### src/rtl/mem_arbiter.sv
// Round-robin arbiter sharing one memory port between instruction fetch and data access.
// All outputs are registered; a wait counter aborts a grant that never receives mem_ack.
module mem_arbiter #(
  parameter int unsigned TIMEOUT = 15
) (
  input  logic        clk,
  input  logic        rst,
  input  logic        if_req,
  input  logic [31:0] if_addr,
  output logic [31:0] if_rdata,
  output logic        if_done,
  input  logic        d_req,
  input  logic        d_we,
  input  logic [31:0] d_addr,
  input  logic [31:0] d_wdata,
  input  logic [3:0]  d_be,
  output logic [31:0] d_rdata,
  output logic        d_done,
  output logic        mem_req,
  output logic        mem_we,
  output logic [31:0] mem_addr,
  output logic [31:0] mem_wdata,
  output logic [3:0]  mem_be,
  input  logic [31:0] mem_rdata,
  input  logic        mem_ack,
  output logic        err
);

  typedef enum logic [1:0] {
    IDLE   = 2'd0,
    GNT_IF = 2'd1,
    GNT_D  = 2'd2
  } state_t;

  localparam logic [3:0] LP_TIMEOUT = 4'(TIMEOUT);

  state_t      r_state, w_next_state;
  logic [3:0]  r_cnt, w_cnt;
  logic        r_last_d, w_last_d;   // 1 = data was granted last, 0 = fetch
  logic        r_mem_req, w_mem_req;
  logic        r_mem_we, w_mem_we;
  logic [31:0] r_mem_addr, w_mem_addr;
  logic [31:0] r_mem_wdata, w_mem_wdata;
  logic [3:0]  r_mem_be, w_mem_be;
  logic [31:0] r_if_rdata, w_if_rdata;
  logic [31:0] r_d_rdata, w_d_rdata;
  logic        r_if_done, w_if_done;
  logic        r_d_done, w_d_done;
  logic        r_err, w_err;

  logic        w_pick_d;
  logic        w_expired;

  // Data wins when it is alone, or on a tie when fetch was served last.
  assign w_pick_d  = d_req && (!if_req || !r_last_d);
  assign w_expired = (r_cnt == LP_TIMEOUT);

  always_comb begin
    // NOTE: every variable gets a default before the case so no path infers a latch.
    w_next_state = r_state;
    w_cnt        = r_cnt;
    w_last_d     = r_last_d;
    w_mem_req    = r_mem_req;
    w_mem_we     = r_mem_we;
    w_mem_addr   = r_mem_addr;
    w_mem_wdata  = r_mem_wdata;
    w_mem_be     = r_mem_be;
    w_if_rdata   = r_if_rdata;
    w_d_rdata    = r_d_rdata;
    w_if_done    = 1'b0;
    w_d_done     = 1'b0;
    w_err        = 1'b0;

    case (r_state)
      IDLE: begin
        if (if_req || d_req) begin
          w_cnt     = 4'd0;
          w_mem_req = 1'b1;
          if (w_pick_d) begin
            w_next_state = GNT_D;
            w_mem_addr   = d_addr;
            w_mem_we     = d_we;
            w_mem_wdata  = d_wdata;
            w_mem_be     = d_we ? d_be : 4'hF;
          end else begin
            w_next_state = GNT_IF;
            w_mem_addr   = if_addr;
            w_mem_we     = 1'b0;
            w_mem_wdata  = 32'h0;
            w_mem_be     = 4'hF;
          end
        end
      end

      GNT_IF, GNT_D: begin
        if (mem_ack || w_expired) begin
          w_next_state = IDLE;
          w_mem_req    = 1'b0;
          w_last_d     = (r_state == GNT_D);
          w_err        = !mem_ack;
          if (r_state == GNT_IF) begin
            w_if_done  = 1'b1;
            w_if_rdata = mem_ack ? mem_rdata : 32'h0;
          end else begin
            w_d_done = 1'b1;
            if (!mem_ack)
              w_d_rdata = 32'h0;
            else if (!r_mem_we)
              w_d_rdata = mem_rdata;
          end
        end else begin
          w_cnt = r_cnt + 4'd1;
        end
      end

      default: w_next_state = IDLE;
    endcase
  end

  // NOTE: sequential state uses non-blocking assignments so every register samples pre-edge values.
  always_ff @(posedge clk) begin
    if (!rst) begin
      r_state     <= IDLE;
      r_cnt       <= 4'd0;
      r_last_d    <= 1'b0;
      r_mem_req   <= 1'b0;
      r_mem_we    <= 1'b0;
      r_mem_addr  <= 32'h0;
      r_mem_wdata <= 32'h0;
      r_mem_be    <= 4'h0;
      r_if_rdata  <= 32'h0;
      r_d_rdata   <= 32'h0;
      r_if_done   <= 1'b0;
      r_d_done    <= 1'b0;
      r_err       <= 1'b0;
    end else begin
      r_state     <= w_next_state;
      r_cnt       <= w_cnt;
      r_last_d    <= w_last_d;
      r_mem_req   <= w_mem_req;
      r_mem_we    <= w_mem_we;
      r_mem_addr  <= w_mem_addr;
      r_mem_wdata <= w_mem_wdata;
      r_mem_be    <= w_mem_be;
      r_if_rdata  <= w_if_rdata;
      r_d_rdata   <= w_d_rdata;
      r_if_done   <= w_if_done;
      r_d_done    <= w_d_done;
      r_err       <= w_err;
    end
  end

  assign mem_req   = r_mem_req;
  assign mem_we    = r_mem_we;
  assign mem_addr  = r_mem_addr;
  assign mem_wdata = r_mem_wdata;
  assign mem_be    = r_mem_be;
  assign if_rdata  = r_if_rdata;
  assign d_rdata   = r_d_rdata;
  assign if_done   = r_if_done;
  assign d_done    = r_d_done;
  assign err       = r_err;

endmodule

### config.mk
export PLATFORM = asap7
export DESIGN_NAME = mem_arbiter
export DESIGN_NICKNAME = d
export VERILOG_FILES = /design/src/rtl/mem_arbiter.sv
export SDC_FILE = /design/constraint.sdc
export NUM_CORES = 1
export LEC_CHECK = 0
export BUFFER_PORTS_ARGS = -buffer_cell BUFx2_ASAP7_75t_R
export CAP_MARGIN = 5
export CORE_ASPECT_RATIO = 1.25
export CORE_MARGIN = 1.5
export CORE_UTILIZATION = 52
export CORNER = WC
export CTS_CLUSTER_SIZE = 12
export DETAILED_ROUTE_END_ITERATION = 16
export PLACE_DENSITY = 0.85
export SYNTH_ARGS = -nofsm -noshare
export SYNTH_HDL_FRONTEND = slang
export SYNTH_SLANG_ARGS = --single-unit
### constraint.sdc
# times in ps, capacitances in fF
create_clock -name clk -period 480 [get_ports clk]
set_input_delay 0 -clock clk [delete_from_list [all_inputs] [get_ports clk]]
set_output_delay 0 -clock clk [all_outputs]
set_load 2 [all_outputs]
### asap7_excerpts/config.mk
# From asap7/config.mk (excerpt)
# The design's config.mk overrides what is set with ?=.
export DONT_USE_CELLS          = *x1p*_ASAP7* *xp*_ASAP7*
export DONT_USE_CELLS          += SDF* ICG*
export PLACE_DENSITY ?= 0.60
export MIN_ROUTING_LAYER       ?= M2
export MIN_CLK_ROUTING_LAYER   ?= M4
export MAX_ROUTING_LAYER       ?= M7
### asap7_excerpts/tech.lef
# From asap7/lef/asap7_tech_1x_201209.lef (excerpt)
LAYER M1
  TYPE ROUTING ;
  DIRECTION VERTICAL ;
  PITCH 0.036 ;
  WIDTH 0.018 ;
END M1
LAYER M2
  TYPE ROUTING ;
  DIRECTION HORIZONTAL ;
  WIDTH 0.018 ;
  PITCH 0.045 0.036 ;
END M2
LAYER M3
  TYPE ROUTING ;
  DIRECTION VERTICAL ;
  PITCH 0.036 ;
  WIDTH 0.018 ;
END M3
LAYER M4
  TYPE ROUTING ;
  DIRECTION HORIZONTAL ;
  PITCH 0.048 ;
  WIDTH 0.024 ;
END M4
LAYER M5
  TYPE ROUTING ;
  DIRECTION VERTICAL ;
  PITCH 0.048 ;
  WIDTH 0.024 ;
END M5
LAYER M6
  TYPE ROUTING ;
  DIRECTION HORIZONTAL ;
  PITCH 0.064 ;
  WIDTH 0.032 ;
END M6
LAYER M7
  TYPE ROUTING ;
  DIRECTION VERTICAL ;
  PITCH 0.064 ;
  WIDTH 0.032 ;
  TYPE ROUTING ;
  DIRECTION VERTICAL ;
END M7
# From asap7/lef/asap7sc7p5t_28_R_1x_220121a.lef (excerpt)
SITE asap7sc7p5t
  CLASS CORE ;
  SIZE 0.054 BY 0.270 ;
END asap7sc7p5t
### asap7_excerpts/setRC.tcl
# From asap7/setRC.tcl (excerpt)
# Resistance in kohm and capacitance in fF, per um of wire. Final timing uses extracted values instead.
set_layer_rc -layer M2 -resistance 4.62311E-02 -capacitance 1.84542E-01
set_layer_rc -layer M3 -resistance 3.63251E-02 -capacitance 1.53955E-01
set_layer_rc -layer M4 -resistance 2.03083E-02 -capacitance 1.89434E-01
set_layer_rc -layer M5 -resistance 1.93005E-02 -capacitance 1.71593E-01
set_layer_rc -layer M6 -resistance 1.18619E-02 -capacitance 1.76146E-01
set_layer_rc -layer M7 -resistance 1.25311E-02 -capacitance 1.47030E-01
set_wire_rc -signal -resistance 3.23151E-02 -capacitance 1.73323E-01
set_wire_rc -clock -resistance 5.13971E-02 -capacitance 1.44549E-01
### asap7_excerpts/cells.lib
/* An excerpt, not the whole library; the values are those that the flow read. Cells: for some kinds
   of gate, the type with the most total area after synthesis of run 1. It also covers part of the
   worst setup path after synthesis of run 1. Delay tables are given for some arcs of that path, cut
   to the rows and columns near its slews and loads. Further tables are examples, with their first
   few index points only. All files have the units and conditions of the first. Other cells,
   attributes and tables are omitted. */
/* asap7/lib/NLDM/asap7sc7p5t_INVBUF_RVT_SS_nldm_220122.lib.gz */
library (asap7sc7p5t_INVBUF_RVT_SS_nldm_211120) {
  delay_model : table_lookup;
  capacitive_load_unit (1,ff);
  leakage_power_unit : "1pW";
  time_unit : "1ps";
  voltage_unit : "1V";
  input_threshold_pct_fall : 50;
  input_threshold_pct_rise : 50;
  nom_temperature : 100;
  nom_voltage : 0.63;
  output_threshold_pct_fall : 50;
  output_threshold_pct_rise : 50;
  slew_lower_threshold_pct_fall : 10;
  slew_lower_threshold_pct_rise : 10;
  slew_upper_threshold_pct_fall : 90;
  slew_upper_threshold_pct_rise : 90;
  operating_conditions (PVT_0P63V_100C) {
    process : 1;
    temperature : 100;
    voltage : 0.63;
  }
  lu_table_template (delay_template_7x7_x1) {
    variable_1 : input_net_transition;
    variable_2 : total_output_net_capacitance;
  }
  cell (BUFx6f_ASAP7_75t_R) {
    area : 0.1458;
    pin (Y) {
      direction : output;
      function : "A";
      timing () {
        related_pin : "A";
        timing_sense : positive_unate;
        timing_type : combinational;
        cell_rise (delay_template_7x7_x1) {
          index_1 ("20, 40, 80");
          index_2 ("5.76, 11.52, 23.04");
          values ( \
            "29.8465, 36.5101, 49.2132", \
            "36.4116, 43.1712, 55.8653", \
            "45.89, 52.7456, 65.4894" \
          );
        }
        cell_fall (delay_template_7x7_x1) {
          index_1 ("20, 40");
          index_2 ("2.88, 5.76");
          values ( \
            "28.8082, 32.1925", \
            "35.6888, 39.0962" \
          );
        }
      }
    }
    pin (A) {
      direction : input;
      capacitance : 1.11924;
    }
  }
}
/* asap7/lib/NLDM/asap7sc7p5t_OA_RVT_SS_nldm_211120.lib.gz */
library (asap7sc7p5t_OA_RVT_SS_nldm_211120) {
  lu_table_template (delay_template_7x7_x1) {
    variable_1 : input_net_transition;
    variable_2 : total_output_net_capacitance;
  }
  cell (OA211x2_ASAP7_75t_R) {
    area : 0.11664;
    leakage_power () {
      value : 2244.72;
    }
    pin (Y) {
      direction : output;
      function : "(A1 * B * C) + (A2 * B * C)";
      timing () {
        related_pin : "A2";
        timing_sense : positive_unate;
        timing_type : combinational;
        cell_fall (delay_template_7x7_x1) {
          index_1 ("5, 10, 20");
          index_2 ("1.44, 2.88");
          values ( \
            "48.666, 54.7872", \
            "50.0065, 56.1222", \
            "52.4528, 58.554" \
          );
        }
      }
    }
    pin (A1) {
      direction : input;
      capacitance : 0.452518;
    }
    pin (A2) {
      direction : input;
      capacitance : 0.481403;
    }
    pin (B) {
      direction : input;
      capacitance : 0.364942;
    }
    pin (C) {
      direction : input;
      capacitance : 0.375156;
    }
  }
}
/* asap7/lib/NLDM/asap7sc7p5t_SEQ_RVT_SS_nldm_220123.lib */
library (asap7sc7p5t_SEQ_RVT_SS_nldm_220123) {
  lu_table_template (delay_template_7x7) {
    variable_1 : input_net_transition;
    variable_2 : total_output_net_capacitance;
  }
  power_lut_template (passive_power_template_7x1) {
    variable_1 : input_transition_time;
  }
  cell (DFFHQNx1_ASAP7_75t_R) {
    area : 0.2916;
    leakage_power () {
      value : 3148.24;
    }
    pin (QN) {
      direction : output;
      function : "IQN";
      timing () {
        related_pin : "CLK";
        timing_sense : non_unate;
        timing_type : rising_edge;
        cell_fall (delay_template_7x7) {
          index_1 ("5, 10");
          index_2 ("0.72, 1.44, 2.88");
          values ( \
            "68.9433, 77.2515, 90.3294", \
            "70.7562, 79.0601, 92.1511" \
          );
        }
      }
    }
    pin (CLK) {
      direction : input;
      capacitance : 0.446638;
      internal_power () {
        when : "(!D * !QN)";
        fall_power (passive_power_template_7x1) {
          index_1 ("5, 10, 20");
          values ( \
            "0.451302, 0.449199, 0.445102" \
          );
        }
      }
    }
    pin (D) {
      direction : input;
      capacitance : 0.524726;
    }
    ff (IQN,IQNN) {
      clocked_on : "CLK";
      next_state : "!D";
    }
  }
}
/* asap7/lib/NLDM/asap7sc7p5t_SIMPLE_RVT_SS_nldm_211120.lib.gz */
library (asap7sc7p5t_SIMPLE_RVT_SS_nldm_211120) {
  lu_table_template (delay_template_7x7_x1) {
    variable_1 : input_net_transition;
    variable_2 : total_output_net_capacitance;
  }
  cell (AND2x2_ASAP7_75t_R) {
    area : 0.08748;
    leakage_power () {
      value : 2258.46;
    }
    pin (Y) {
      direction : output;
      function : "(A * B)";
    }
    pin (A) {
      direction : input;
      capacitance : 0.447496;
    }
    pin (B) {
      direction : input;
      capacitance : 0.490388;
    }
  }
  cell (NAND2x2_ASAP7_75t_R) {
    area : 0.1458;
    pin (Y) {
      direction : output;
      function : "(!A) + (!B)";
      timing () {
        related_pin : "A";
        timing_sense : negative_unate;
        timing_type : combinational;
        cell_fall (delay_template_7x7_x1) {
          index_1 ("20, 40, 80");
          index_2 ("2.88, 5.76");
          values ( \
            "17.9546, 24.353", \
            "22.2711, 29.5477", \
            "28.4405, 37.457" \
          );
        }
      }
      timing () {
        related_pin : "B";
        timing_sense : negative_unate;
        timing_type : combinational;
        cell_rise (delay_template_7x7_x1) {
          index_1 ("20, 40, 80");
          index_2 ("1.44, 2.88");
          values ( \
            "17.7064, 22.496", \
            "23.2688, 29.5775", \
            "31.0298, 39.5017" \
          );
        }
      }
    }
    pin (A) {
      direction : input;
      capacitance : 1.79122;
    }
    pin (B) {
      direction : input;
      capacitance : 1.91095;
    }
  }
  cell (OR4x1_ASAP7_75t_R) {
    area : 0.10206;
    pin (Y) {
      direction : output;
      function : "(A) + (B) + (C) + (D)";
      timing () {
        related_pin : "C";
        timing_sense : positive_unate;
        timing_type : combinational;
        cell_fall (delay_template_7x7_x1) {
          index_1 ("40, 80, 160");
          index_2 ("2.88, 5.76");
          values ( \
            "78.5703, 95.2756", \
            "85.1382, 101.969", \
            "94.863, 112.248" \
          );
        }
      }
    }
    pin (A) {
      direction : input;
      capacitance : 0.553988;
    }
    pin (B) {
      direction : input;
      capacitance : 0.50988;
    }
    pin (C) {
      direction : input;
      capacitance : 0.505853;
    }
    pin (D) {
      direction : input;
      capacitance : 0.524946;
    }
  }
}
==> After elaboration in Yosys (flattened, before gate mapping) <==
Index checks and enable logic that the tools add are counted.
{ "word_totals": {"word_cells": 60, "regBits": 144, "output_inout_bits": 137, "inputBits": 138} }
{ "classes": {"bitwise_logic": 1, "n_mux": 20, "eq_ne": 7, "add_sub_neg": 1, "n_reduce_logical": 18} }
{ "op_table": {"columns": ["operator", "count"], "rows": [
  ["32-bit two-way mux", 5],
  ["4-bit two-way mux", 4],
  ["3-bit AND reduction", 4],
  ["2-bit inequality test (second input constant)", 4],
  ["4-bit case mux with 2 select lines", 1],
  ["2-bit two-way mux", 3],
  ["2-bit AND reduction", 3],
  ["1-bit two-way mux", 5],
  ["4-bit by 1-bit adder with 4-bit output (second input constant)", 1],
  ["4-bit == test (second input constant)", 1],
  ["2-bit case mux with 2 select lines", 1],
  ["4-bit AND reduction", 1],
  ["1-bit zero test", 3],
  ["1-bit logical OR", 3],
  ["2-bit by 1-bit == test with 1-bit output (second input constant)", 1],
  ["2-bit == test (second input constant)", 1],
  ["2-bit zero test", 1],
  ["1-bit case mux with 2 select lines", 1],
  ["2-bit nonzero test", 1],
  ["2-bit OR reduction", 1],
  ["1-bit logical AND", 1],
  ["1-bit NOT", 1]
]} }

==> Longest topological paths before layout <==
Gate-level depths: netlist of run 1.
{ "depth": {"word_depth": 6, "ltp_mapped": 8, "mapped_depth_nobuf": 4} }

==> Least setup slack after synthesis of run 1 <==
Ideal clock, no wire load.
{ "synth_timing": {"path_kind": "flip-flop to flip-flop", "startpoint": "register r_cnt[0]", "endpoint": "register r_d_rdata[23], in the netlist d_rdata[23]", "required_ps": 472.1, "setup_slack_ps": 101.2, "path_buffers": 3, "period_less_slack_ps": 378.8, "arrival_time_ps": 370.9, "stages_incl_launch_ff": 8, "setup_ps": 7.9, "path_cell_list": "DFFHQNx1 -> OR4x1 -> NAND2x2 -> BUFx6f -> NAND2x2 -> BUFx6f -> OA211x2 -> BUFx6f"} }
{ "synth_via": {"elab_chain_cells": 3} }
{ "synth_rtl": {"columns": ["element", "line_no", "text"], "rows": [
  ["start, declared", "38", "logic [3:0] r_cnt, w_cnt;"],
  ["start signal, assigned", "138", "r_cnt <= w_cnt;"],
  ["4-bit == test", "56", "assign w_expired = (r_cnt == LP_TIMEOUT);"],
  ["1-bit logical OR", "96", "if (mem_ack || w_expired) begin"],
  ["4-bit AND reduction (no source line)", null, null],
  ["end signal, assigned", "146", "r_d_rdata <= w_d_rdata;"],
  ["end, declared", "46", "logic [31:0] r_d_rdata, w_d_rdata;"]
]} }
Every way passes these cells.
A chain may end at the register's enable or synchronous reset.

==> Worst setup path after layout of run 1 <==
{ "layout_timing": {"startpoint": "register r_cnt[0]", "endpoint": "register r_if_rdata[4], in the netlist if_rdata[4]"} }
{ "layout_via": {"elab_chain_cells": 3} }
{ "layout_rtl": {"columns": ["element", "line_no", "text"], "rows": [
  ["4-bit == test", "56", null],
  ["1-bit logical OR", "96", null],
  ["3-bit AND reduction (no source line)", null, null],
  ["end signal, assigned", "145", "r_if_rdata <= w_if_rdata;"],
  ["end, declared", "45", "logic [31:0] r_if_rdata, w_if_rdata;"]
]} }
Every way passes these cells.

==> Cells and area after synthesis of run 1, for the excerpt's cell types <==
{ "synth_cells_by_type": {"columns": ["cell_type", "count", "total_area_um2"], "rows": [
  ["DFFHQNx1", 144, 41.990],
  ["OA211x2", 101, 11.781],
  ["AND2x2", 101, 8.835],
  ["BUFx6f", 34, 4.957],
  ["OR4x1", 3, 0.306],
  ["NAND2x2", 2, 0.292],
  ["types not in the excerpt (19)", 441, 34.088],
  ["all cells", 826, 102.250]
]} }

==> Slew, load and delay along the worst setup path after synthesis of run 1 <==
Ideal clock, no wire load.
{ "synth_path_start": {"path_kind": "flip-flop to flip-flop", "launch_clk_at_ps": 0.0} }
{ "synth_path_arcs": {"columns": ["cell_type", "arc", "edges", "input_transition_ps", "load_fF", "arc_delay_ps"], "rows": [
  ["DFFHQNx1", "CLK to QN", "rise to fall", 0.0, 2.54, 85.4],
  ["OR4x1", "C to Y", "fall to fall", 51.5, 3.63, 84.8],
  ["NAND2x2", "B to Y", "fall to rise", 51.5, 2.64, 31.3],
  ["BUFx6f", "A to Y", "rise to rise", 35.1, 6.42, 35.6],
  ["NAND2x2", "A to Y", "rise to fall", 21.9, 4.29, 21.5],
  ["BUFx6f", "A to Y", "fall to fall", 31.7, 4.81, 35.1],
  ["OA211x2", "A2 to Y", "fall to fall", 15.8, 1.12, 50.1],
  ["BUFx6f", "A to Y", "fall to fall", 22.9, 0.52, 27.0]
]} }
{ "synth_path_end": {"arrival_time_ps": 370.9, "required_ps": 472.1, "setup_slack_ps": 101.2} }

==> metrics.json, run 1 <==
{
  "critPathLaunch": "r_cnt[0]",
  "drc_errors": 0,
  "ff_latch_count_synth": 144,
  "worst_pin_slew_ps": 228.8,
  "timing.setup.critical_path_class": "flip-flop to flip-flop",
  "finalNetCount": 1465,
  "m4WireLength_um": 333,
  "die_width_um": 15.54,
  "drt_iter0_drc": 295,
  "synth_largest_type_area_fraction": 0.4107,
  "synth_fa_ha_area_frac": 0,
  "totalNegativeSetupSlack_ps": 0,
  "crit_path_max_fanout": 17,
  "fraction_of_the_yosys_area_taken_by_sequential_cells": 0.4107,
  "clock_sinks": 144,
  "cp_cell_sequence": "OR4x1 -> AO211x2 -> AO32x1 -> BUFx2 -> AND2x2 -> BUFx2",
  "initial_utilization": 0.5303,
  "p_sw_frac": 0.2664,
  "hp-class": "input pin to flip-flop",
  "unique_masters_post_synth": 25,
  "ys_warn_count": 1,
  "core_region_area_um2": 192.8,
  "placed_wire_length_estimate_mm": 1.764,
  "most_common_cell_type_on_the_critical_path": "BUFx2_ASAP7_75t_R",
  "post-route-min-period_ps": 444.7,
  "avgSynthCellArea_um2": 0.1238,
  "outcome": "complete, no violations",
  "clock_tree_skew_after_final_layout_ps": 8.219,
  "final_hold_viol_count": 0,
  "yosys.area.top_type": "DFFHQNx1_ASAP7_75t_R",
  "globalRouteOverflowTotal": 0,
  "r2r_start": "r_cnt[0]",
  "dr.pass1.iters": 4,
  "grt_pass1_vias": 8773,
  "cell_internal_pwr_w": 0.0006176,
  "insertedDiodeCount": 0,
  "cts-root-buf": "BUFx4_ASAP7_75t_R",
  "synth_comb_area_leader": "compound AO/OA/AOI/OAI gates",
  "port-buffer-count": 274,
  "fillerInstances": 798,
  "holdPathEnd": "mem_addr[21]",
  "cts_tree": "built",
  "ys_top_cells_by_count": "INVx1_ASAP7_75t_R, DFFHQNx1_ASAP7_75t_R, AND2x2_ASAP7_75t_R, OA211x2_ASAP7_75t_R, BUFx2_ASAP7_75t_R",
  "final_wirelength_mm": 3.075,
  "maximum_number_of_pins_on_one_net_before_global_route_repair": 74,
  "synthTopCellsByArea": "DFFHQNx1_ASAP7_75t_R, OA211x2_ASAP7_75t_R, AND2x2_ASAP7_75t_R",
  "total_leakage_power_nw": 1968,
  "finish.utilization": 0.7559,
  "share_comb_of_total_power": 0.236,
  "worstSkewPairLatency_ps": 125,
  "io-pin-count": 275,
  "floorplan.rows": 57,
  "cts_setup_buffers": 0,
  "worst_ep_required_time_ps": 584,
  "timing.max_slew.rel_slack": 0.2851,
  "timing.critical_path.from_type": "flip-flop",
  "layout-drive-gt1-share": 0.6485,
  "antenna_left": 0,
  "yosys.cell_count.top_type": "INVx1_ASAP7_75t_R",
  "vdd_ir_drop_max_uv": 2912,
  "drt-wirelength-per-cell_um": 2.115,
  "pwr-share-seq": 0.379,
  "pwr_density_cell_nw_per_um2": 5795,
  "finalSetupViolations": 0,
  "max_stage_delay_ps": 104,
  "timing.critical_path.to_type": "flip-flop",
  "worst-r2r-setup-slack_ps": 35,
  "clkPwrFrac": 0.385,
  "route.m3.wl_mm": 1.570,
  "tritoncts.num_buffers": 17,
  "grt_usage": 0.1165,
  "multi_input_area_um2": 41.90,
  "synth-async-reset-ratio": 0,
  "globalplace.congestion": 0.5479,
  "syn_inst": 826,
  "timing.hold.ws_ps": 4.794,
  "min_path_cells": 5,
  "area.growth.synth_to_final_pct": 42.53,
  "rsz0062_at_grt": "false",
  "detailroute.via_count": 9593,
  "wl_m2_um": 937,
  "post_drt_via_cell_ratio": 6.598,
  "synth_xor_area_frac": 0.003137,
  "worst-r2r-cell-count": 6,
  "clock_tree.htree_level_count": 4,
  "max_cap_violations": 0,
  "crit_buf_inv": 2,
  "maxClockFrequency_mhz": 2249,
  "critPathArrivalTime_ps": 548,
  "dieHeight_um": 18.68,
  "min_from": "d_addr[21]",
  "clkTransAtPathRegs_ps": 26,
  "postSynthNetCount": 964,
  "grt_pass1_wl_mm": 4.373,
  "synth_top_flop_cell": "DFFHQNx1_ASAP7_75t_R",
  "regArea_um2": 41.99,
  "synthSimpleGateAreaFrac": 0.1290,
  "design.die.area_um2": 290.3,
  "post_cts_resize_count": 0,
  "final_max_slew_viol_count": 0,
  "kind_of_cell_adding_the_most_delay_to_the_critical_path": "compound AO/OA/AOI/OAI gates",
  "synth-compound-area-share": 0.2753,
  "syn-cell-area_um2": 102.3,
  "crit_path_top_delay_cell": "AO211x2_ASAP7_75t_R",
  "power_switching_w": 0.0002250,
  "crit_share_post_route": 0.9265,
  "cts-root-to-sink-buffers": 2,
  "regToRegEndpoint": "if_rdata[4]"
}
state kept, by name, indices dropped and copies added (netlist names):
| name | flops |
|---|---|
| mem_wdata | 32 |
| r_state | 2 |
| mem_req | 1 |
| r_last_d | 1 |
| if_rdata | 32 |
| mem_addr | 32 |
| d_done | 1 |
| d_rdata | 32 |
| r_cnt | 4 |
| mem_we | 1 |
| if_done | 1 |
| err | 1 |
| mem_be | 4 |
worst reg2reg max path, stage by stage (launching register included):
cell and delay [ps]:
DFFHQNx1_ASAP7_75t_R 96, OR4x1_ASAP7_75t_R 72, AO211x2_ASAP7_75t_R 104, AO32x1_ASAP7_75t_R 66
BUFx2_ASAP7_75t_R 30, AND2x2_ASAP7_75t_R 28, BUFx2_ASAP7_75t_R 28
cell usage in the layout (no fill, tap or decap), drive strengths merged:
cell       n
XOR2       1
AO32      34
AO21      65
OA211    101
CKINVDC    4
OAI21      3
AOI21      2
NOR2       1
BUF      634
XNOR2      1
DFFHQN   144
NAND2     37
INV      152
AND2     101
AND3       6
OR2        1
AO211      2
AO22      32
OA21      15
OR4        3
AOI211     1
kinds of logic after synthesis:
group	count (synthesis)
buffers and inverters	277
AOI/OAI and AO/OA	254
and+or+nand+nor	149
DFF	144
xor gates and xnor gates	2
worst max-delay path by stage:
| stage | to | cells after the start |
|---|---|---|
| after floorplan | d_rdata[23] | 7 |
| after global placement | d_rdata[2] | 5 |
| after detailed placement | d_rdata[8] | 5 |
| after CTS | if_rdata[6] | 6 |
| after global routing | if_rdata[4] | 6 |
| final | if_rdata[4] | 6 |
final cells by class:
type / count / area share
Inverter: 146 / 0.04392
Multi-Input combinational cell: 406 / 0.2875
Timing Repair Buffer: 612 / 0.3078
Clock buffer: 22 / 0.03651
Sequential cell: 144 / 0.2881
Clock inverter: 10 / 0.01331
Tap cell: 114 / 0.02281
per-stage QoR:
| stage | cells | cell area (µm²) | worst slack (ps) | total power (W) |
|---|---|---|---|---|
| final | 1454 | 145.7 | 35.29 | 0.0008445 |
| after CTS | 1358 | 138.6 | 29.65 | 0.0008274 |
| after detailed placement | 1098 | 114.7 | 76.07 | 0.0004814 |
| after floorplan | 826 | 102.3 | 101.2 | 0.0004546 |
| after global routing | 1454 | 145.7 | 26.01 | 0.0008635 |
| after global placement | 1098 | 114.7 | 76.69 | 0.0004802 |
layer usage:
metal  GRT usage  vias to the layer above  share of wire
M1             -                     3686              -
M2        0.2209                     4879           0.30
M3        0.2484                      816           0.51
M4       0.04154                      212           0.11
M5       0.05741                        0          0.076
M6             0                        0              0
M7             0                        -              0
what timing repair did:
item / CTS / global route
setup endpoints to repair: 0 / 2
hold buffers: 228 / 95
endpoints found under the hold margin: 143 / 35
power groups by stage:
stage,registers [W],logic [W],clock network [W]
after CTS,0.000320,0.000182,0.000326
after global routing,0.000321,0.000207,0.000335
after floorplan,0.000328,0.000127,0
final,0.000320,0.000199,0.000325
after detailed placement,0.000329,0.000153,0
after global placement,0.000329,0.000152,0
Note: power is estimated with default switching activity, not from simulation.
==> run 2: changes to the inputs <==
BUFFER_PORTS_ARGS = default   (was -buffer_cell BUFx2_ASAP7_75t_R)
CORE_UTILIZATION = 63   (was 52)
DONT_BUFFER_PORTS = 1   (was default)
PLACE_DENSITY = 0.84   (was 0.85)
==> metrics.json, run 2 (synthesis results as in run 1) <==
{
  "worstSkewPairLatency": {"value": 121, "unit": "ps", "change": "-3 ps"},
  "worst_ep_required_time": {"value": 595, "unit": "ps", "change": "+12 ps"},
  "maximum_number_of_pins_on_one_net_before_global_route_repair": {"value": 142, "change": "+92%"},
  "finalSetupViolations": {"value": 0, "change": "unchanged"},
  "dieHeight": {"value": 17.24, "unit": "µm", "change": "-7.7%"},
  "post-route-min-period": {"value": 467.9, "unit": "ps", "change": "+23.21 ps"},
  "hp-class": "input pin to flip-flop",
  "maxClockFrequency": {"value": 2137, "unit": "MHz", "change": "-5.0%"},
  "critPathLaunch": "r_state[1]",
  "grt_pass1_vias": {"value": 7150, "change": "-18%"},
  "fillerInstances": {"value": 539, "change": "-32%"},
  "pwr_density_cell": {"value": 6399, "unit": "nW/µm²", "change": "+10%"},
  "timing.setup.critical_path_class": "flip-flop to flip-flop",
  "post_drt_via_cell_ratio": {"value": 7.219, "change": "+9.4%"},
  "min_from": "mem_rdata[14]",
  "critPathArrivalTime": {"value": 583, "unit": "ps", "change": "+35 ps"},
  "cts_setup_buffers": {"value": 0, "change": "unchanged"},
  "timing.max_slew.rel_slack": {"value": 0.07417, "change": "-0.2109"},
  "globalRouteOverflowTotal": {"value": 0, "change": "unchanged"},
  "antenna_left": {"value": 0, "change": "unchanged"},
  "placed_wire_length_estimate": {"value": 1.592, "unit": "mm", "change": "-9.8%"},
  "worst_pin_slew": {"value": 296.3, "unit": "ps", "change": "+67.49 ps"},
  "grt_pass1_wl": {"value": 3.824, "unit": "mm", "change": "-13%"},
  "final_wirelength": {"value": 3.031, "unit": "mm", "change": "-1.4%"},
  "cts_tree": "built",
  "cp_cell_sequence": "AND2x2 -> OAI21x1 -> BUFx5 -> AO22x1 -> BUFx2 -> AND2x2 -> BUFx2",
  "m4_usage": {"value": 0.07194, "change": "+0.03039"},
  "drt_iter0_drc": {"value": 199, "change": "-33%"},
  "io-pin-count": {"value": 275, "change": "unchanged"},
  "clkTransAtPathRegs": {"value": 24, "unit": "ps", "change": "about the same"},
  "total_leakage_power": {"value": 1719, "unit": "nW", "change": "-13%"},
  "tritoncts.num_buffers": {"value": 17, "change": "unchanged"},
  "core_region_area": {"value": 159.2, "unit": "µm²", "change": "-17%"},
  "layout-drive-gt1-share": {"value": 0.5776, "change": "-0.07093"},
  "post-route-worst-setup-slack": {"value": 12.08, "unit": "ps", "change": "-23.21 ps"},
  "crit_path_top_delay_cell": "DFFHQNx1_ASAP7_75t_R",
  "port-buffer-count": {"value": 0, "change": "-100%"},
  "crit_share_post_route": {"value": 0.9748, "change": "+0.04836"},
  "clock_tree_skew_after_final_layout": {"value": 7.611, "unit": "ps", "change": "-0.6084 ps"},
  "dr.pass1.iters": {"value": 4, "change": "unchanged"},
  "floorplan.rows": {"value": 52, "change": "-8.8%"},
  "grt_use_m2": {"value": 0.2248, "change": "+0.003825"},
  "timing.hold.ws": {"value": -40.01, "unit": "ps", "change": "-44.81 ps"},
  "max_stage_delay": {"value": 106, "unit": "ps", "change": "+2 ps"},
  "die_width": {"value": 14.39, "unit": "µm", "change": "-7.4%"},
  "clock_tree.htree_level_count": {"value": 4, "change": "unchanged"},
  "vdd_ir_drop_max": {"value": 3044, "unit": "µV", "change": "+4.5%"},
  "initial_utilization": {"value": 0.6422, "change": "+0.1119"},
  "crit_buf_inv": {"value": 3, "change": "+1"},
  "cts-root-to-sink-buffers": {"value": 2, "change": "unchanged"},
  "r2r_start": "r_state[1]",
  "totalNegativeSetupSlack": {"value": 0, "unit": "ps", "change": "unchanged"},
  "min_path_cells": {"value": 3, "change": "-2"},
  "detailroute.via_count": {"value": 8800, "change": "-8.3%"},
  "worst-r2r-setup-slack": {"value": 12, "unit": "ps", "change": "-23 ps"},
  "max_cap_violations": {"value": 0, "change": "unchanged"},
  "regArea": {"value": 41.99, "unit": "µm²", "change": "unchanged"},
  "area.growth.synth_to_final_pct": 25.97,
  "cts-root-buf": "BUFx4_ASAP7_75t_R",
  "outcome": "complete, but fails checks",
  "drc_errors": {"value": 0, "change": "unchanged"},
  "final_hold_viol_count": {"value": 37, "change": "+37"},
  "grt_usage": {"value": 0.1190, "change": "+0.002512"},
  "drt-wirelength-per-cell": {"value": 2.486, "unit": "µm", "change": "+18%"},
  "multi_input_area": {"value": 42.02, "unit": "µm²", "change": "+0.28%"},
  "final_max_slew_viol_count": {"value": 0, "change": "unchanged"},
  "gr-usage-m3": {"value": 0.2420, "change": "-0.006395"},
  "kind_of_cell_adding_the_most_delay_to_the_critical_path": "buffers and inverters",
  "clock_sinks": {"value": 144, "change": "unchanged"},
  "pre_cts_ws": {"value": 69.80, "unit": "ps", "change": "-6.277 ps"},
  "top_library_cells_by_usage_in_the_layout_fill_and_taps_aside": "BUFx2_ASAP7_75t_R, INVx1_ASAP7_75t_R, DFFHQNx1_ASAP7_75t_R, OA211x2_ASAP7_75t_R, AND2x2_ASAP7_75t_R",
  "grt_most_used_layer": "M3",
  "insertedDiodeCount": {"value": 0, "change": "unchanged"},
  "regToRegEndpoint": "mem_wdata[7]",
  "globalplace.congestion": {"value": 0.5503, "change": "+0.44%"},
  "layout_commonest_cell": "BUFx2_ASAP7_75t_R",
  "timing.critical_path.to_type": "flip-flop",
  "finalNetCount": {"value": 1240, "change": "-15%"},
  "violations": "negative hold slack",
  "holdPathEnd": "d_rdata[14]",
  "timing.critical_path.from_type": "flip-flop",
  "design.die.area": {"value": 248.2, "unit": "µm²", "change": "-15%"},
  "worst-r2r-cell-count": {"value": 7, "change": "+1"},
  "crit_path_max_fanout": {"value": 23, "change": "+6"},
  "rsz0062_at_grt": "false"
}
==> run 2: cell types whose count changed in the layout (fill, tap and decap cells not counted) <==
| cell | delta |
|---|---|
| CKINVDCx5p33_ASAP7_75t_R | -1 |
| BUFx2_ASAP7_75t_R | -227 |
| OA211x2_ASAP7_75t_R | +1 |
| BUFx4_ASAP7_75t_R | -1 |
| BUFx6f_ASAP7_75t_R | +3 |
| CKINVDCx6p67_ASAP7_75t_R | -1 |
| BUFx8_ASAP7_75t_R | +1 |
| BUFx10_ASAP7_75t_R | +1 |
| CKINVDCx8_ASAP7_75t_R | -1 |
| BUFx4f_ASAP7_75t_R | +1 |
| BUFx3_ASAP7_75t_R | -2 |
| INVx6_ASAP7_75t_R | +1 |
==> run 2: final cells by class <==
cell class / count / area share
sequential: 144 / 0.3260
timing repair buffer: 386 / 0.2224
inverter: 146 / 0.04969
multi-input combinational: 407 / 0.3262
tap: 104 / 0.02355
clock inverter: 8 / 0.008264
clock buffer: 24 / 0.04381
==> run 2: per-stage QoR <==
stage	hold slack, ps	util	power, W	instance area [µm²]	instances
after detailed placement	17.76	0.5923	0.0004406	94.30	811
after global placement	17.83	0.5923	0.0004385	94.30	811
after CTS	-96.42	0.7134	0.0007840	113.6	1013
after global routing	-45.67	0.8090	0.0008400	128.8	1219
after floorplan	17.14	-	0.0004546	102.3	826
final	-40.01	0.8090	0.0008242	128.8	1219
==> run 2: routing by layer <==
| layer | wire length [µm] | vias to the layer above |
|---|---|---|
| M5 | 235 | 0 |
| M7 | 0 | - |
| M4 | 453 | 204 |
| M1 | - | 3239 |
| M2 | 831 | 4463 |
| M6 | 0 | 0 |
| M3 | 1511 | 894 |
==> run 2: repair_timing <==
| item | in CTS | in global routing |
|---|---|---|
| endpoints found under the hold margin | 144 | 133 |
| hold buffers | 170 | 204 |
| endpoints found under the setup margin | 0 | 19 |
==> run 2: worst max-delay path by stage <==
stage	to	slack, ps	cells after the start
floorplan	d_rdata[23]	101	7
CTS	mem_wdata[20]	26	5
global placement	d_rdata[8]	77	5
finish	mem_wdata[7]	12	7
detailed placement	d_rdata[8]	70	5
global route	mem_wdata[7]	3	7
==> run 2: worst reg2reg max path, stage delays in order (launching register included) <==
cell and delay, ps:
DFFHQNx1_ASAP7_75t_R 106, AND2x2_ASAP7_75t_R 52, OAI21x1_ASAP7_75t_R 68, BUFx5_ASAP7_75t_R 88, AO22x1_ASAP7_75t_R 55, BUFx2_ASAP7_75t_R 32, AND2x2_ASAP7_75t_R 29, BUFx2_ASAP7_75t_R 32
==> run 2: where the power goes <==
group	leakage, nW	internal, W	switching [W]
Sequential	385	0.000310	0.0000108
Clock	134	0.000205	0.000120
Combinational	1200	0.0000911	0.0000850
Total	1720	0.000607	0.000216
==> run 3: changes to the inputs <==
CORE_MARGIN = 0.5   (was 1.5)
CORE_UTILIZATION = 57   (was 63)
PLACE_DENSITY = 0.81   (was 0.84)
clock period = 410 ps   (was 480 ps; I/O delays follow)
==> metrics.json, run 3 (synthesis results as in run 1) <==
{
  "placed_cells_incl_taps": {"value": 823, "change": "+1.5%"},
  "max_cap_violations": {"value": 0, "change": "unchanged"},
  "stdcell_area": {"value": 129.3, "unit": "µm²", "change": "+0.35%"},
  "top_library_cells_by_usage_in_the_layout_fill_and_taps_aside": "BUFx2_ASAP7_75t_R, INVx1_ASAP7_75t_R, DFFHQNx1_ASAP7_75t_R, AND2x2_ASAP7_75t_R, OA211x2_ASAP7_75t_R",
  "timing.setup.critical_path_class": "flip-flop to flip-flop",
  "globalplace.congestion": {"value": 0.5505, "change": "about the same"},
  "max_stage_delay": {"value": 103, "unit": "ps", "change": "-2 ps"},
  "m4WireLength": {"value": 335, "unit": "µm", "change": "-26%"},
  "min_path_cells": {"value": 5, "change": "+2"},
  "hp-class": "input pin to flip-flop",
  "final_wirelength": {"value": 2.577, "unit": "mm", "change": "-15%"},
  "post_drt_via_cell_ratio": {"value": 7.096, "change": "-1.7%"},
  "drc_errors": {"value": 0, "change": "unchanged"},
  "worst_pin_slew": {"value": 221.9, "unit": "ps", "change": "-74.41 ps"},
  "route.m3.wl": {"value": 1.337, "unit": "mm", "change": "-12%"},
  "clock_tree_skew_after_final_layout": {"value": 7.250, "unit": "ps", "change": "-0.3603 ps"},
  "maxClockFrequency": {"value": 2500, "unit": "MHz", "change": "+17%"},
  "core_region_area": {"value": 177.2, "unit": "µm²", "change": "+11%"},
  "insertedDiodeCount": {"value": 0, "change": "unchanged"},
  "grt_usage": {"value": 0.1214, "change": "+0.002332"},
  "final_max_slew_viol_count": {"value": 0, "change": "unchanged"},
  "vdd_ir_drop_max": {"value": 2948, "unit": "µV", "change": "-3.2%"},
  "finish.cell_count_without_fillers": {"value": 1237, "change": "+1.5%"},
  "timing.hold.ws": {"value": -9.614, "unit": "ps", "change": "+30.40 ps"},
  "dpl-instance-area": {"value": 95.13, "unit": "µm²", "change": "+0.88%"},
  "most_common_cell_type_on_the_critical_path": "AND2x2_ASAP7_75t_R",
  "critPathArrivalTime": {"value": 515, "unit": "ps", "change": "-69 ps"},
  "worst-r2r-cell-count": {"value": 6, "change": "-1"},
  "port-buffer-count": {"value": 0, "change": "unchanged"},
  "worst_ep_required_time": {"value": 525, "unit": "ps", "change": "-71 ps"},
  "maximum_number_of_pins_on_one_net_before_global_route_repair": {"value": 142, "change": "unchanged"},
  "drt_iter0_drc": {"value": 258, "change": "+30%"},
  "dieHeight": {"value": 15.97, "unit": "µm", "change": "-7.4%"},
  "cts-root-to-sink-buffers": {"value": 2, "change": "unchanged"},
  "antenna_left": {"value": 0, "change": "unchanged"},
  "layout_commonest_cell": "BUFx2_ASAP7_75t_R",
  "floorplan.rows": {"value": 55, "change": "+5.8%"},
  "area.growth.synth_to_final_pct": 26.41,
  "timing.critical_path.to_type": "flip-flop",
  "worstSkewPairLatency": {"value": 122, "unit": "ps", "change": "about the same"},
  "cts-root-buf": "BUFx4_ASAP7_75t_R",
  "clock_tree.htree_level_count": {"value": 4, "change": "unchanged"},
  "pwr_density_cell": {"value": 7144, "unit": "nW/µm²", "change": "+12%"},
  "globalRouteOverflowTotal": {"value": 0, "change": "unchanged"},
  "final_hold_viol_count": {"value": 18, "change": "-51%"},
  "layout-drive-gt1-share": {"value": 0.5821, "change": "+0.004498"},
  "post-route-min-period": {"value": 400.0, "unit": "ps", "change": "-67.89 ps"},
  "outcome": "complete, but fails checks",
  "detailroute.via_count": {"value": 8778, "change": "-0.25%"},
  "crit_path_max_fanout": {"value": 24, "change": "+4.3%"},
  "cts_tree": "built",
  "wl_m2": {"value": 770, "unit": "µm", "change": "-7.3%"},
  "design.die.area": {"value": 207.3, "unit": "µm²", "change": "-16%"},
  "dr.pass1.iters": {"value": 4, "change": "unchanged"},
  "grt_pass1_wl": {"value": 3.292, "unit": "mm", "change": "-14%"},
  "grt_pass1_vias": {"value": 7279, "change": "+1.8%"},
  "post-route-worst-setup-slack": {"value": 9.966, "unit": "ps", "change": "-2.109 ps"},
  "pre_cts_ws": {"value": 27.48, "unit": "ps", "change": "-42.32 ps"},
  "crit_share_post_route": {"value": 0.9757, "change": "about the same"},
  "crit_path_top_delay_cell": "DFFHQNx1_ASAP7_75t_R",
  "finalSetupViolations": {"value": 0, "change": "unchanged"},
  "die_width": {"value": 12.98, "unit": "µm", "change": "-9.8%"},
  "violations": "negative hold slack",
  "placed_wire_length_estimate": {"value": 1.334, "unit": "mm", "change": "-16%"},
  "tritoncts.num_buffers": {"value": 17, "change": "unchanged"},
  "clkTransAtPathRegs": {"value": 24, "unit": "ps", "change": "about the same"},
  "clock_sinks": {"value": 144, "change": "unchanged"},
  "timing.max_slew.rel_slack": {"value": 0.3067, "change": "+0.2325"},
  "initial_utilization": {"value": 0.5770, "change": "-0.06525"},
  "drt-wirelength-per-cell": {"value": 2.083, "unit": "µm", "change": "-16%"},
  "finalNetCount": {"value": 1252, "change": "+0.97%"},
  "cp_cell_sequence": "AND2x2 -> OA211x2 -> BUFx6f -> AO22x1 -> BUFx2 -> AND2x2",
  "io-pin-count": {"value": 275, "change": "unchanged"},
  "timing.critical_path.from_type": "flip-flop",
  "total_leakage_power": {"value": 1613, "unit": "nW", "change": "-6.2%"}
}
run 3: layout make-up:
type	instances	area, µm²
Inverter	146	6.401
Sequential cell	144	41.99
Clock buffer	25	5.074
Multi-Input combinational cell	405	41.67
Timing Repair Buffer	400	30.02
Tap cell	110	3.208
Fill cell	682	47.97
Clock inverter	7	0.8894
run 3: repair_timing:
action	4_1_cts	5_1_grt
endpoints found under the setup margin	0	14
endpoints found under the hold margin	144	99
hold buffers	172	207
setup buffers	0	2
run 3: worst max-delay path, delay by kind of cell (launching register included):
kind,cells,cell delay [ps]
DFF,1,103
AOI/OAI and AO/OA,2,125
and+or+nand+nor,2,80
buffers and inverters,2,79
run 3: worst paths after layout:
kind                                 start      endpoint  slack, ps
worst min-delay path            d_wdata[0]  mem_wdata[0]        -10
worst max-delay path            r_state[0]  mem_wdata[8]         10
worst min register to register    r_cnt[3]      r_cnt[3]         85
worst max register to register  r_state[0]  mem_wdata[8]         10
run 3: metal layers:
metal	global-route usage	part of all wire
M2	0.2515	0.30
M3	0.2505	0.52
M4	0.04639	0.13
M5	0.04504	0.050
M7	0	0.0012
M6	0	0
run 3: report_power, final:
group	switching (W)	internal (W)
Combinational	0.0000967	0.000107
Sequential	0.0000117	0.000363
Clock	0.000134	0.000209
Total	0.000243	0.000679
run 3: stage by stage:
step / total power (W) / TNS (ps) / utilization / hold slack (ps)
floorplan: 0.0005320 / 0 / - / 17.14
global placement: 0.0005132 / 0 / 0.5368 / 17.26
detailed placement: 0.0005159 / 0 / 0.5368 / 17.47
CTS: 0.0008840 / 0 / 0.6422 / -89.98
global route: 0.0009427 / -1.332 / 0.7293 / -15.65
finish: 0.0009233 / 0 / 0.7293 / -9.614
